--- src/rtl/tnn_feature_loader.sv ---
// Serial-to-parallel feature loader wrapping a combinational TNN classifier.
// Packs one feature per handshake, holds the bus to let the classifier settle, then returns the class.
module tnn_feature_loader #(
  parameter int FEAT_CNT      = 19,
  parameter int FEAT_BITS     = 4,
  parameter int CLASS_CNT     = 3,
  parameter int SETTLE_CYCLES = 1,
  parameter int CNT_BITS      = 16,
  localparam int PW           = (CLASS_CNT > 1) ? $clog2(CLASS_CNT) : 1
) (
  input  logic                          clk,
  input  logic                          rst,
  input  logic [FEAT_BITS-1:0]          feat_in,
  input  logic                          feat_valid,
  input  logic                          feat_last,
  output logic                          feat_ready,
  output logic [FEAT_CNT*FEAT_BITS-1:0] features,
  input  logic [PW-1:0]                 prediction,
  output logic [PW-1:0]                 pred_out,
  output logic                          pred_valid,
  input  logic                          pred_ready,
  output logic [CNT_BITS-1:0]           frame_cnt,
  output logic                          frame_err
);

  localparam int IW = (FEAT_CNT > 1) ? $clog2(FEAT_CNT) : 1;
  localparam int SW = $clog2(SETTLE_CYCLES + 1);
  localparam logic [IW-1:0] IDX_LAST    = IW'(FEAT_CNT - 1);
  localparam logic [SW-1:0] SETTLE_LAST = SW'(SETTLE_CYCLES - 1);

  typedef enum logic [1:0] {
    S_LOAD,
    S_SETTLE,
    S_OUT
  } state_t;

  state_t                        r_state;
  logic [IW-1:0]                 r_idx;
  logic [SW-1:0]                 r_settle;
  logic                          r_feat_ready;
  logic [FEAT_CNT*FEAT_BITS-1:0] r_features;
  logic [PW-1:0]                 r_pred_out;
  logic                          r_pred_valid;
  logic [CNT_BITS-1:0]           r_frame_cnt;
  logic                          r_frame_err;

  // feat_ready is registered alongside the state so it is high exactly in LOAD
  always_ff @(posedge clk) begin
    if (rst) begin
      r_state      <= S_LOAD;
      r_idx        <= '0;
      r_settle     <= '0;
      r_feat_ready <= 1'b1;
      r_features   <= '0;
      r_pred_out   <= '0;
      r_pred_valid <= 1'b0;
      r_frame_cnt  <= '0;
      r_frame_err  <= 1'b0;
    end else begin
      case (r_state)
        S_LOAD: begin
          if (feat_valid) begin
            r_features[int'(r_idx)*FEAT_BITS +: FEAT_BITS] <= feat_in;
            if (r_idx == IDX_LAST) begin
              r_state      <= S_SETTLE;
              r_idx        <= '0;
              r_settle     <= '0;
              r_feat_ready <= 1'b0;
            end else if (feat_last) begin
              // short frame: drop it, the next frame overwrites the stale slots
              r_frame_err <= 1'b1;
              r_idx       <= '0;
            end else begin
              r_idx <= r_idx + 1'b1;
            end
          end
        end
        S_SETTLE: begin
          r_settle <= r_settle + 1'b1;
          if (r_settle == SETTLE_LAST) begin
            r_pred_out   <= prediction;
            r_pred_valid <= 1'b1;
            r_state      <= S_OUT;
          end
        end
        S_OUT: begin
          if (pred_ready) begin
            r_pred_valid <= 1'b0;
            r_frame_cnt  <= r_frame_cnt + 1'b1;
            r_feat_ready <= 1'b1;
            r_state      <= S_LOAD;
          end
        end
        default: begin
          r_state      <= S_LOAD;
          r_feat_ready <= 1'b1;
          r_pred_valid <= 1'b0;
        end
      endcase
    end
  end

  assign feat_ready = r_feat_ready;
  assign features   = r_features;
  assign pred_out   = r_pred_out;
  assign pred_valid = r_pred_valid;
  assign frame_cnt  = r_frame_cnt;
  assign frame_err  = r_frame_err;

endmodule

--- config.mk ---
export PLATFORM = ihp-sg13g2
export DESIGN_NAME = tnn_feature_loader
export DESIGN_NICKNAME = d
export VERILOG_FILES = /design/src/rtl/tnn_feature_loader.sv
export SDC_FILE = /design/constraint.sdc
export NUM_CORES = 1
export LEC_CHECK = 0
export ABC_AREA = 1
export BUFFER_PORTS_ARGS = -buffer_cell sg13g2_buf_2
export CORE_MARGIN = 20
export CORE_UTILIZATION = 35
export DETAILED_ROUTE_END_ITERATION = 10
export HOLD_SLACK_MARGIN = 0.1
export PLACE_DENSITY = 0.54
export SYNTH_ARGS = -nofsm -noshare
export SYNTH_HDL_FRONTEND = slang
export SYNTH_SLANG_ARGS = --single-unit
--- constraint.sdc ---
create_clock -name clk -period 1.7 [get_ports clk]
set_input_delay 0.34 -clock clk [delete_from_list [all_inputs] [get_ports clk]]
set_output_delay 0.34 -clock clk [all_outputs]
set_load 0.01 [all_outputs]
==> key figures, run 1 <==
Clock network
  – CTS tree: done
  – PostCTS Resize Cnt: 0
  – Clock root buffer: buf_8
  – Post-CTS setup buffers: 0
  – Number of buffers created by CTS: 17
  – Skew-Pair Late Insertion Delay: around 300 ps
  – Hold_buf cts: 0
  – Max clock buf depth: 2
  – CTS H-tree depth: 4
  – CTS sink count: 105
  – Clk slew on worst S/H paths: roughly 30 ps

Yosys
  – #FFs+latches synth: around 110
  – Synth unique cells: 26
  – Synth Warn #: 1
  – Avg Cell Area, Syn: ~16 µm²
  – Seq/Total Area, Yosys: 59.0%
  – Most used flip-flop cell after synthesis: dfrbpq_1
  – Synth Instances: roughly 550
  – Mapped cell area: approximately 8700 µm²

Floorplan
  – Core footprint: 24,400 µm²
  – Die area: 39,100 µm²
  – Tap Count: 0
  – Die height: ~200 µm
  – Initial core utilization: 35.7%
  – IO Count: between 100 and 150
  – Row count: a little over 40
  – Die Width: 198 µm

Timing
  – Crit share post-route: about 90%
  – Slew HR: between 80% and 90%
  – Final count of pins violating max slew: 0
  – Max-fanout violation count: 1
  – Final min period: between 1500 and 2000 ps
  – Final setup margin: about 170 ps
  – Final Skew: around 4.5 ps
  – Slew at the pin closest to its max-slew limit: 363 ps
  – WHS: 207 ps
  – Final Hold Viols: 0
  – TNS Setup: 0 ps
  – Peak Freq: roughly 0.65 GHz
  – RSZ-0062 raised after global routing: no
  – Final setup vio count: 0

Pwr
  – Pleak: 861 nW
  – Overall Power: approximately 0.0057 W
  – Peak supply drop: 0.00731 V
  – Cell Pwr Density: between 500 and 600 nW/µm²

Global routing
  – Metal2 Use GR: around 16%
  – Most Crowded Layer GR: Metal2
  – First-pass GRT wire length: approximately 29 mm
  – Grt Metal3 use: between 10% and 20%
  – Total gr overflow: 0
  – Metal4 usage: 0%
  – Initial antenna violation count: 0
  – Largest net degree at the start of global routing: 17
  – Vias in the first global route: about 4.3k
  – All-Layer GR Usage: under 10%

Final layout
  – ANT cells: 0
  – Fin nets: 813
  – Post-Layout Inst Area: approximately 11,000 µm²
  – Layout area overhead: 30.3%
  – Layout cell share with drive strength beyond 1: 17.5%

Outcome
  – Failing checks: fanout limit
  – Status: complete, but fails checks

Routing
  – Iteration-0 DRC Markers: roughly 150
  – TritonRoute pass-1 iters: 5
  – Via total after detailed routing: 4,104
  – Drt wl/cell: around 23 µm
  – DRC: 0
  – DRT Wirelength: about 19 mm
  – Final ANT Viol Nets: 0
  – Vias/cell: around 5

Critical path
  – Delay of the slowest critical-path stage: between 200 and 250 ps
  – Crit-path max FO: 5
  – WP data required: 1880 ps
  – Reg2Reg Setup Slack: roughly 170 ps
  – CP arrival: 1710 ps
  – Cell chain of the critical path: nor3_2, inv_1, nor2_1, inv_1, nor2_1, nor2_2, nor2_1, nor2_1, nor3_1, nand2_1, a22oi_1, nand2_1
  – Critical path class: reg2reg
  – Critical Path Source Type: flip-flop
  – Worst path slowest cell: nor2_1
  – Bufs and invs on worst path: 2
  – Crit path top cell by count: nor2_1
  – Crit. End Element: flip-flop
  – CP delay by family, top: simple AND/OR/NAND/NOR gates

Place
  – Dpl cell area: ~11,000 µm²
  – DPL Wire Length: roughly 15 mm
  – Port bufs: between 100 and 150
  – Dpl ws: ~3.4 ps
  – Gpl congestion: a little over 0.5

Worst hold path
  – Hold crit path type: in2reg

Flow run
  – Max Cap Viol: 0
[worst paths after layout]
kind,from,endpoint,depth (start not counted)
max,r_idx[2],feat_ready,12
min,prediction[0],pred_out[0],3
max reg2reg,r_idx[2],feat_ready,12
min reg2reg,features[16],features[16],2
[synthesized netlist by cell type, drive strengths merged (2+ instances only)]
| master | count | share of area [%] |
|---|---|---|
| nand2b | 2 | 0.27 |
| nor4 | 2 | 0.25 |
| nand3 | 7 | 0.73 |
| nor3 | 32 | 3.6 |
| nor2b | 5 | 0.56 |
| dfrbpq | 105 | 59 |
| a22oi | 7 | 0.87 |
| and2 | 2 | 0.21 |
| o21ai | 47 | 4.9 |
| nor2 | 85 | 7.3 |
| xnor2 | 2 | 0.33 |
| nand2 | 74 | 6.2 |
| nand4 | 6 | 0.75 |
| inv | 82 | 5.2 |
| a21oi | 75 | 7.8 |
| buf | 19 | 1.7 |
[registers in the layout, summed over array words and instances (netlist names)]
signal / cells
pred_valid: 1
frame_cnt: 16
r_settle: 1
frame_err: 1
r_state: 2
r_idx: 5
pred_out: 2
feat_ready: 1
features: 76
[cells in the final DEF (no fill, tap or decap), drive strengths merged, types with 6 or more instances in the layout]
cell type	instances
a21oi	75
a22oi	7
buf	161
dfrbpq	105
inv	89
nand2	74
nand3	7
nand4	6
nor2	85
nor3	32
o21ai	47
tiehi	105
[area by class of cell]
cell class                 count  area (µm²)
clock buffer                  17         749
clock inverter                 7        38.1
fill                        1507       13000
inverter                      82         452
multi-input combinational    347        2960
sequential                   105        5140
tie                          105         762
timing repair buffer         144        1250
[layer usage]
layer | vias up | routed length (µm)
Metal1 | 2269 | -
Metal2 | 1795 | 10000
Metal3 | 40 | 8440
Metal4 | 0 | 157
Metal5 | - | 0
[cells by family after synthesis]
kind of cell    count (synthesis)  synth area share (%)
compound gates                129                  13.6
xor+xnor                        2                 0.333
buf+inv                       101                  6.93
flops                         105                  59.0
other cells                     1                0.0833
simple gates                  216                  20.0
[report_power, final]
| part | internal (W) | total, W | switching [W] |
|---|---|---|---|
| registers | 0.00336 | 0.00337 | 0.00000604 |
| clock network | 0.00142 | 0.00215 | 0.000724 |
| logic | 0.0000420 | 0.000171 | 0.000129 |
| total | 0.00482 | 0.00568 | 0.000859 |
[per-stage QoR]
stage / utilization, % / std cells
2_1_floorplan: - / 658
3_3_place_gp: 43.2 / 781
3_5_place_dp: 43.2 / 781
4_1_cts: 46.5 / 805
5_1_grt: 46.5 / 807
6_report: 46.5 / 807
[tightest hold or removal path: stages]
cell and delay (ps):
buf_2 60, inv_1 30, a21oi_1 50
No activity file was read; power rests on OpenSTA's default activity.
==> run 2, diff against run 1 <==
--- a/config.mk
+++ b/config.mk
@@ -12,6 +12,7 @@
 export DETAILED_ROUTE_END_ITERATION = 10
 export HOLD_SLACK_MARGIN = 0.1
 export PLACE_DENSITY = 0.54
+export SETUP_SLACK_MARGIN = 0.4
 export SYNTH_ARGS = -nofsm -noshare
 export SYNTH_HDL_FRONTEND = slang
 export SYNTH_SLANG_ARGS = --single-unit
==> key figures, run 2 (synthesized netlist as in run 1, its figures left out) <==
Global routing
  – Largest net degree at the start of global routing: 17 (unchanged)
  – Vias in the first global route: 4,507 (+5.1%)
  – Total gr overflow: 0 (unchanged)
  – All-Layer GR Usage: 6.72% (+0.16 points)
  – Initial antenna violation count: 0 (unchanged)
  – First-pass GRT wire length: 29.7 mm (+4.1%)

Routing
  – Final ANT Viol Nets: 0 (unchanged)
  – TritonRoute pass-1 iters: 4 (-1)
  – Drt wl/cell: 22.9 µm (-0.74%)
  – DRT Wirelength: 20.3 mm (+9.1%)
  – Metal3 Routed Length: 8.72 mm (+3.3%)
  – Metal4 WL: 557 µm (+250%)
  – Metal2 WL: 11.0 mm (+10%)
  – Vias/cell: 5.08 (-0.15%)
  – DRC: 0 (unchanged)
  – Iteration-0 DRC Markers: 207 (+34%)
  – Via total after detailed routing: 4,504 (+9.7%)

Outcome
  – Status: complete, but fails checks
  – Failing checks: fanout limit

Critical path
  – Critical path class: reg2reg
  – CP arrival: 1550 ps (-160 ps)
  – Crit. End Element: flip-flop
  – Crit path top cell by count: nor2_2
  – Critical Path End: features[41]
  – WP data required: 1880 ps (about the same)
  – Worst path slowest cell: dfrbpq_2
  – Crit-path max FO: 6 (+1)
  – CP delay by family, top: simple AND/OR/NAND/NOR gates
  – Worst path depth: 12 (unchanged)
  – RR Startpoint: r_idx[2]
  – Delay of the slowest critical-path stage: 200 ps (-30 ps)
  – Reg2Reg Setup Slack: 330 ps (+160 ps)
  – R2r endpoint: features[41]
  – Critical Path Source Type: flip-flop
  – Bufs and invs on worst path: 3 (+1)
  – Cell chain of the critical path: nor3_2, inv_1, nor2_2, nor2_2, nor2_2, nand2_2, nor2_2, buf_2, buf_8, nand2_2, a22oi_1, nor2_1
  – Reg2reg path depth: 12 (unchanged)
  – Crit. Startpoint: r_idx[2]

Final layout
  – Layout cell share with drive strength beyond 1: 34.0% (+17 points)
  – Max reg flops: 76 (unchanged)
  – FILL cells: 1,434 (-4.8%)
  – Fin nets: 893 (+9.8%)
  – Most frequent cells in the layout: buf_2 (125), tiehi (105), dfrbpq_1 (98)
  – ANT cells: 0 (unchanged)
  – Commonest non-fill, non-tap cell in the layout: buf_2
  – Layout area overhead: 45.3%

Pwr
  – Peak supply drop: 0.00734 V (+0.41%)
  – Pleak: 796 nW (-7.6%)
  – Overall Power: 0.00576 W (+1.3%)
  – Cell Pwr Density: 455 nW/µm² (-9.1%)

Timing
  – Peak Freq: 0.729 GHz (+12%)
  – TNS Setup: 0 ps (unchanged)
  – Final setup vio count: 0 (unchanged)
  – RSZ-0062 raised after global routing: yes
  – Crit share post-route: 80.7% (-9.4 points)
  – Final Hold Viols: 0 (unchanged)
  – Slew HR: 90.3% (+4.8 points)
  – Max-fanout violation count: 1 (unchanged)
  – Final count of pins violating max slew: 0 (unchanged)
  – Slew at the pin closest to its max-slew limit: 242 ps (-121 ps)
  – Final Skew: 4.26 ps (-0.279 ps)
  – Final min period: 1370 ps (-160 ps)

Place
  – DPL Wire Length: 15.2 mm (+1.4%)
  – Port bufs: 107 (unchanged)
  – Gpl congestion: 0.523 (+2.0%)

Floorplan
  – IO Count: 108 (unchanged)
  – Die height: 198 µm (unchanged)
  – Core footprint: 24,400 µm² (unchanged)
  – Die area: 39,100 µm² (unchanged)
  – Row count: 41 (unchanged)
  – Tap Count: 0 (unchanged)
  – Die Width: 198 µm (unchanged)
  – Initial core utilization: 35.7% (unchanged)

Clock network
  – CTS sink count: 105 (unchanged)
  – CTS tree: done
  – Hold_buf cts: 0 (unchanged)
  – Skew-Pair Late Insertion Delay: 300 ps (about the same)
  – CTS H-tree depth: 4 (unchanged)
  – Clk slew on worst S/H paths: 30 ps (about the same)
  – Clock root buffer: buf_8
  – Number of buffers created by CTS: 17 (unchanged)
  – Max clock buf depth: 2 (unchanged)

Worst hold path
  – Hold crit path type: in2reg

Flow run
  – Max Cap Viol: 0 (unchanged)
## run 2: cell type report
class / count / area [µm²] / share of cell area, %
clock inverters: 7 / 38.1 / 0.301
inverters: 82 / 499 / 3.94
tie cells: 105 / 762 / 6.02
clock buffers: 17 / 749 / 5.92
repair buffers: 224 / 2030 / 16.1
flip-flops and latches: 105 / 5160 / 40.7
multi-input cells: 347 / 3420 / 27.0
## run 2: worst reg2reg max path, stage by stage (launching register included)
cell	delay, ps
dfrbpq_2	200
nor3_2	110
inv_1	70
nor2_2	110
nor2_2	80
nor2_2	90
nand2_2	80
nor2_2	100
buf_2	110
buf_8	80
nand2_2	90
a22oi_1	90
nor2_1	40
## run 2: per-stage QoR
step,instances,util (%),setup slack (ps),instance area [µm²],hold slack (ps)
floorplan,658,-,190,9470,291
global placement,782,43.3,56.5,10600,275
detailed placement,782,43.3,15.2,10600,280
CTS,832,48.1,316,11700,206
global route,887,51.9,202,12700,203
finish,887,51.9,327,12700,214
## run 2: layer usage
metal | track usage [%] | part of all wire [%]
Metal2 | 16.7 | 54
Metal3 | 10.8 | 43
Metal4 | 0 | 2.7
Metal5 | 0 | 0
## run 2: report_power, final
group / switching (W) / total, W / internal, W
clock network: 0.000728 / 0.00215 / 0.00142
logic: 0.000158 / 0.000240 / 0.0000825
registers: 0.00000604 / 0.00337 / 0.00336
## run 2: repair_timing
action                                  CTS  global route
cloned                                    0             0
pin swaps                                17            53
resized for setup                        48           115
endpoints found under the setup margin   84            79
setup buffers                            26            55
## run 2: how the worst min path moves through the flow
stage	from	end	slack, ps	cells after the start
global placement	features[32]	features[32]	270	2
CTS	prediction[0]	pred_out[0]	210	3
global route	prediction[0]	pred_out[0]	200	3
finish	prediction[0]	pred_out[0]	210	3
floorplan	features[32]	features[32]	290	2
detailed placement	features[2]	features[2]	280	2
==> run 3, diff against run 2 <==
--- a/config.mk
+++ b/config.mk
@@ -5,13 +5,13 @@
 export SDC_FILE = /design/constraint.sdc
 export NUM_CORES = 1
 export LEC_CHECK = 0
-export ABC_AREA = 1
+export ABC_AREA = 0
 export BUFFER_PORTS_ARGS = -buffer_cell sg13g2_buf_2
 export CORE_MARGIN = 20
 export CORE_UTILIZATION = 35
 export DETAILED_ROUTE_END_ITERATION = 10
 export HOLD_SLACK_MARGIN = 0.1
-export PLACE_DENSITY = 0.54
+export PLACE_DENSITY = 0.53
 export SETUP_SLACK_MARGIN = 0.4
 export SYNTH_ARGS = -nofsm -noshare
 export SYNTH_HDL_FRONTEND = slang
==> constraint.sdc (replaced) <==
create_clock -name clk -period 1.3 [get_ports clk]
set_input_delay 0.26 -clock clk [delete_from_list [all_inputs] [get_ports clk]]
set_output_delay 0.26 -clock clk [all_outputs]
set_load 0.01 [all_outputs]
==> key figures, run 3 <==
Outcome
  – Status: complete, but fails checks
  – Failing checks: fanout limit

Yosys
  – Synth Warn #: 1 (unchanged)
  – Most common cell in the netlist: dfrbpq_1
  – Most common library cells after synthesis: dfrbpq_1 (105), a21oi_1 (85), nand3_1 (51), o21ai_1 (51), nand2_1 (46)
  – Synth Instances: 557 (+0.54%)
  – Most used flip-flop cell after synthesis: dfrbpq_1
  – Avg Cell Area, Syn: 17.0 µm² (+8.1%)
  – Synth top area cells: dfrbpq_1 (54%), a21oi_1 (8.1%), nand3_1 (4.9%)
  – Synth unique cells: 32 (+23%)
  – Share of Yosys cell area claimed by the top area cell type: 54.3% (-4.7 points)
  – Area leader, netlist: dfrbpq_1
  – Mapped cell area: 9470 µm² (+8.7%)
  – Seq/Total Area, Yosys: 54.3% (-4.7 points)
  – #FFs+latches synth: 105 (unchanged)

Routing
  – Metal3 Routed Length: 9.97 mm (+14%)
  – Via total after detailed routing: 4,834 (+7.3%)
  – Metal4 WL: 654 µm (+17%)
  – DRC: 0 (unchanged)
  – Final ANT Viol Nets: 0 (unchanged)
  – Top sig layer: Metal4
  – Metal2 WL: 12.6 mm (+14%)
  – Drt wl/cell: 25.8 µm (+13%)
  – Iteration-0 DRC Markers: 216 (+4.3%)
  – Vias/cell: 5.38 (+6.0%)
  – DRT Wirelength: 23.2 mm (+14%)
  – TritonRoute pass-1 iters: 4 (unchanged)

Timing
  – Final count of pins violating max slew: 0 (unchanged)
  – Slew HR: 89.2% (-1.1 points)
  – Final Hold Viols: 0 (unchanged)
  – Max-fanout violation count: 1 (unchanged)
  – Final min period: 1110 ps (-258 ps)
  – Final setup vio count: 0 (unchanged)
  – Slew at the pin closest to its max-slew limit: 270 ps (+28.2 ps)
  – Crit share post-route: 85.7% (+5.0 points)
  – Peak Freq: 0.897 GHz (+23%)
  – RSZ-0062 raised after global routing: yes
  – Final Skew: 3.38 ps (-0.877 ps)
  – TNS Setup: 0 ps (unchanged)

Final layout
  – Max reg flops: 76 (unchanged)
  – Non-Filler Instances: 898 (+1.2%)
  – Layout area overhead: 44.0%
  – Layout cell share with drive strength beyond 1: 34.4% (+0.36 points)
  – Fin nets: 896 (+0.34%)
  – ANT cells: 0 (unchanged)
  – Commonest non-fill, non-tap cell in the layout: buf_2
  – Most frequent cells in the layout: buf_2 (127), tiehi (105), buf_1 (92)

Critical path
  – Delay of the slowest critical-path stage: 230 ps (+30 ps)
  – CP arrival: 1290 ps (-260 ps)
  – Crit-path max FO: 8 (+2)
  – Critical path class: reg2reg
  – Critical Path Source Type: flip-flop
  – Worst path slowest cell: dfrbpq_2
  – Cell chain of the critical path: buf_1, nand2_2, nor4_2, buf_2, nand3_1, a21oi_2
  – WP data required: 1470 ps (-410 ps)
  – Crit. End Element: flip-flop

Clock network
  – CTS sink count: 105 (unchanged)
  – Max clock buf depth: 2 (unchanged)
  – Number of buffers created by CTS: 17 (unchanged)
  – Skew-Pair Late Insertion Delay: 300 ps (about the same)
  – CTS tree: done
  – Clk slew on worst S/H paths: 30 ps (about the same)
  – CTS H-tree depth: 4 (unchanged)
  – Clock root buffer: buf_8

Place
  – Port bufs: 107 (unchanged)
  – DPL Wire Length: 17.1 mm (+13%)
  – Placed insts: 798 (+2.0%)
  – Gpl congestion: 0.532 (+1.7%)

Global routing
  – All-Layer GR Usage: 7.20% (+0.48 points)
  – First-pass GRT wire length: 34.2 mm (+15%)
  – Total gr overflow: 0 (unchanged)
  – Largest net degree at the start of global routing: 17 (unchanged)
  – Vias in the first global route: 4,929 (+9.4%)
  – Initial antenna violation count: 0 (unchanged)

Pwr
  – Comb pwr share: 3.7% (-0.5 points)
  – Cell Pwr Density: 557 nW/µm² (+23%)
  – Sw frac: 15.6% (+0.079 points)
  – P_int: 0.00642 W (+32%)
  – Peak supply drop: 0.00532 V (-28%)
  – Pleak: 868 nW (+9.1%)
  – Sw power: 0.00118 W (+33%)
  – Clock share of power: 38.5% (+1.2 points)
  – Reg power frac: 57.8% (-0.7 points)

Floorplan
  – Core footprint: 26,100 µm² (+6.8%)
  – Die Width: 205 µm (+3.4%)
  – Row count: 42 (+2.4%)
  – IO Count: 108 (unchanged)
  – Initial core utilization: 36.3% (+0.64 points)
  – Die area: 41,800 µm² (+6.9%)
  – Tap Count: 0 (unchanged)
  – Die height: 205 µm (+3.4%)

Worst hold path
  – Hold crit path type: in2reg

Flow run
  – Max Cap Viol: 0 (unchanged)
run 3: layer usage:
layer,vias up,track usage [%]
Metal5,-,0
Metal3,89,11.6
Metal1,2563,-
Metal2,2182,17.9
Metal4,0,0.0317
run 3: worst paths after layout:
check | slack (ps) | end | cells after the start | start
worst max-delay path | 190 | features[60] | 6 | r_idx[0]
worst min-delay path | 130 | pred_out[0] | 3 | prediction[0]
worst max register to register | 190 | features[60] | 6 | r_idx[0]
worst min register to register | 300 | features[58] | 2 | features[58]
run 3: timing repair:
| action | 4_1_cts | 5_1_grt |
|---|---|---|
| endpoints found under the setup margin | 112 | 145 |
| setup buffers | 37 | 31 |
| gates resized for setup | 83 | 86 |
| hold buffers | 0 | 0 |
| pin swaps | 31 | 55 |
run 3: metrics by stage:
stage | worst slack [ps] | total power [W] | util [%] | cell area [µm²] | hold WS, ps
floorplan | 201 | 0.00458 | - | 10400 | 295
global placement | 90.1 | 0.00465 | 43.8 | 11400 | 291
global route | 142 | 0.00781 | 52.3 | 13600 | 124
detailed placement | 52.8 | 0.00466 | 43.8 | 11400 | 294
finish | 185 | 0.00760 | 52.3 | 13600 | 130
CTS | 228 | 0.00763 | 49.7 | 13000 | 110
run 3: logic make-up (layout without fill, tap and decap cells):
logic type	Yosys count	count (layout)	share of synthesized area, %
AND/OR/NAND/NOR	227	227	22.4
AO/OA/AOI/OAI	138	138	13.3
flip-flops	105	105	54.3
buffers and inverters	64	301	5.98
multiplexers	15	15	2.87
XOR/XNOR	7	7	1.07
other	1	105	0.0766
run 3: critical path: cells and delay by family (launching register included):
family / cells / cell delay, ps
buf+inv: 2 / 270
flops: 1 / 230
compound gates: 1 / 80
simple gates: 3 / 410
run 3: cell type report:
type                       instances  area [µm²]
clock buffer                      25         807
timing repair buffer             255        2690
multi-input combinational        387        4030
sequential                       105        5230
clock inverter                     7        38.1
inverter                          14        76.2
fill                            1477       12400
tie                              105         762
run 3: power by group through the flow:
| stage | registers, W | clock network [W] | logic (W) |
|---|---|---|---|
| finish | 0.00440 | 0.00292 | 0.000282 |
| CTS | 0.00439 | 0.00299 | 0.000249 |
| global placement | 0.00443 | 0 | 0.000222 |
| global route | 0.00440 | 0.00311 | 0.000310 |
| floorplan | 0.00443 | 0 | 0.000148 |
| detailed placement | 0.00443 | 0 | 0.000224 |
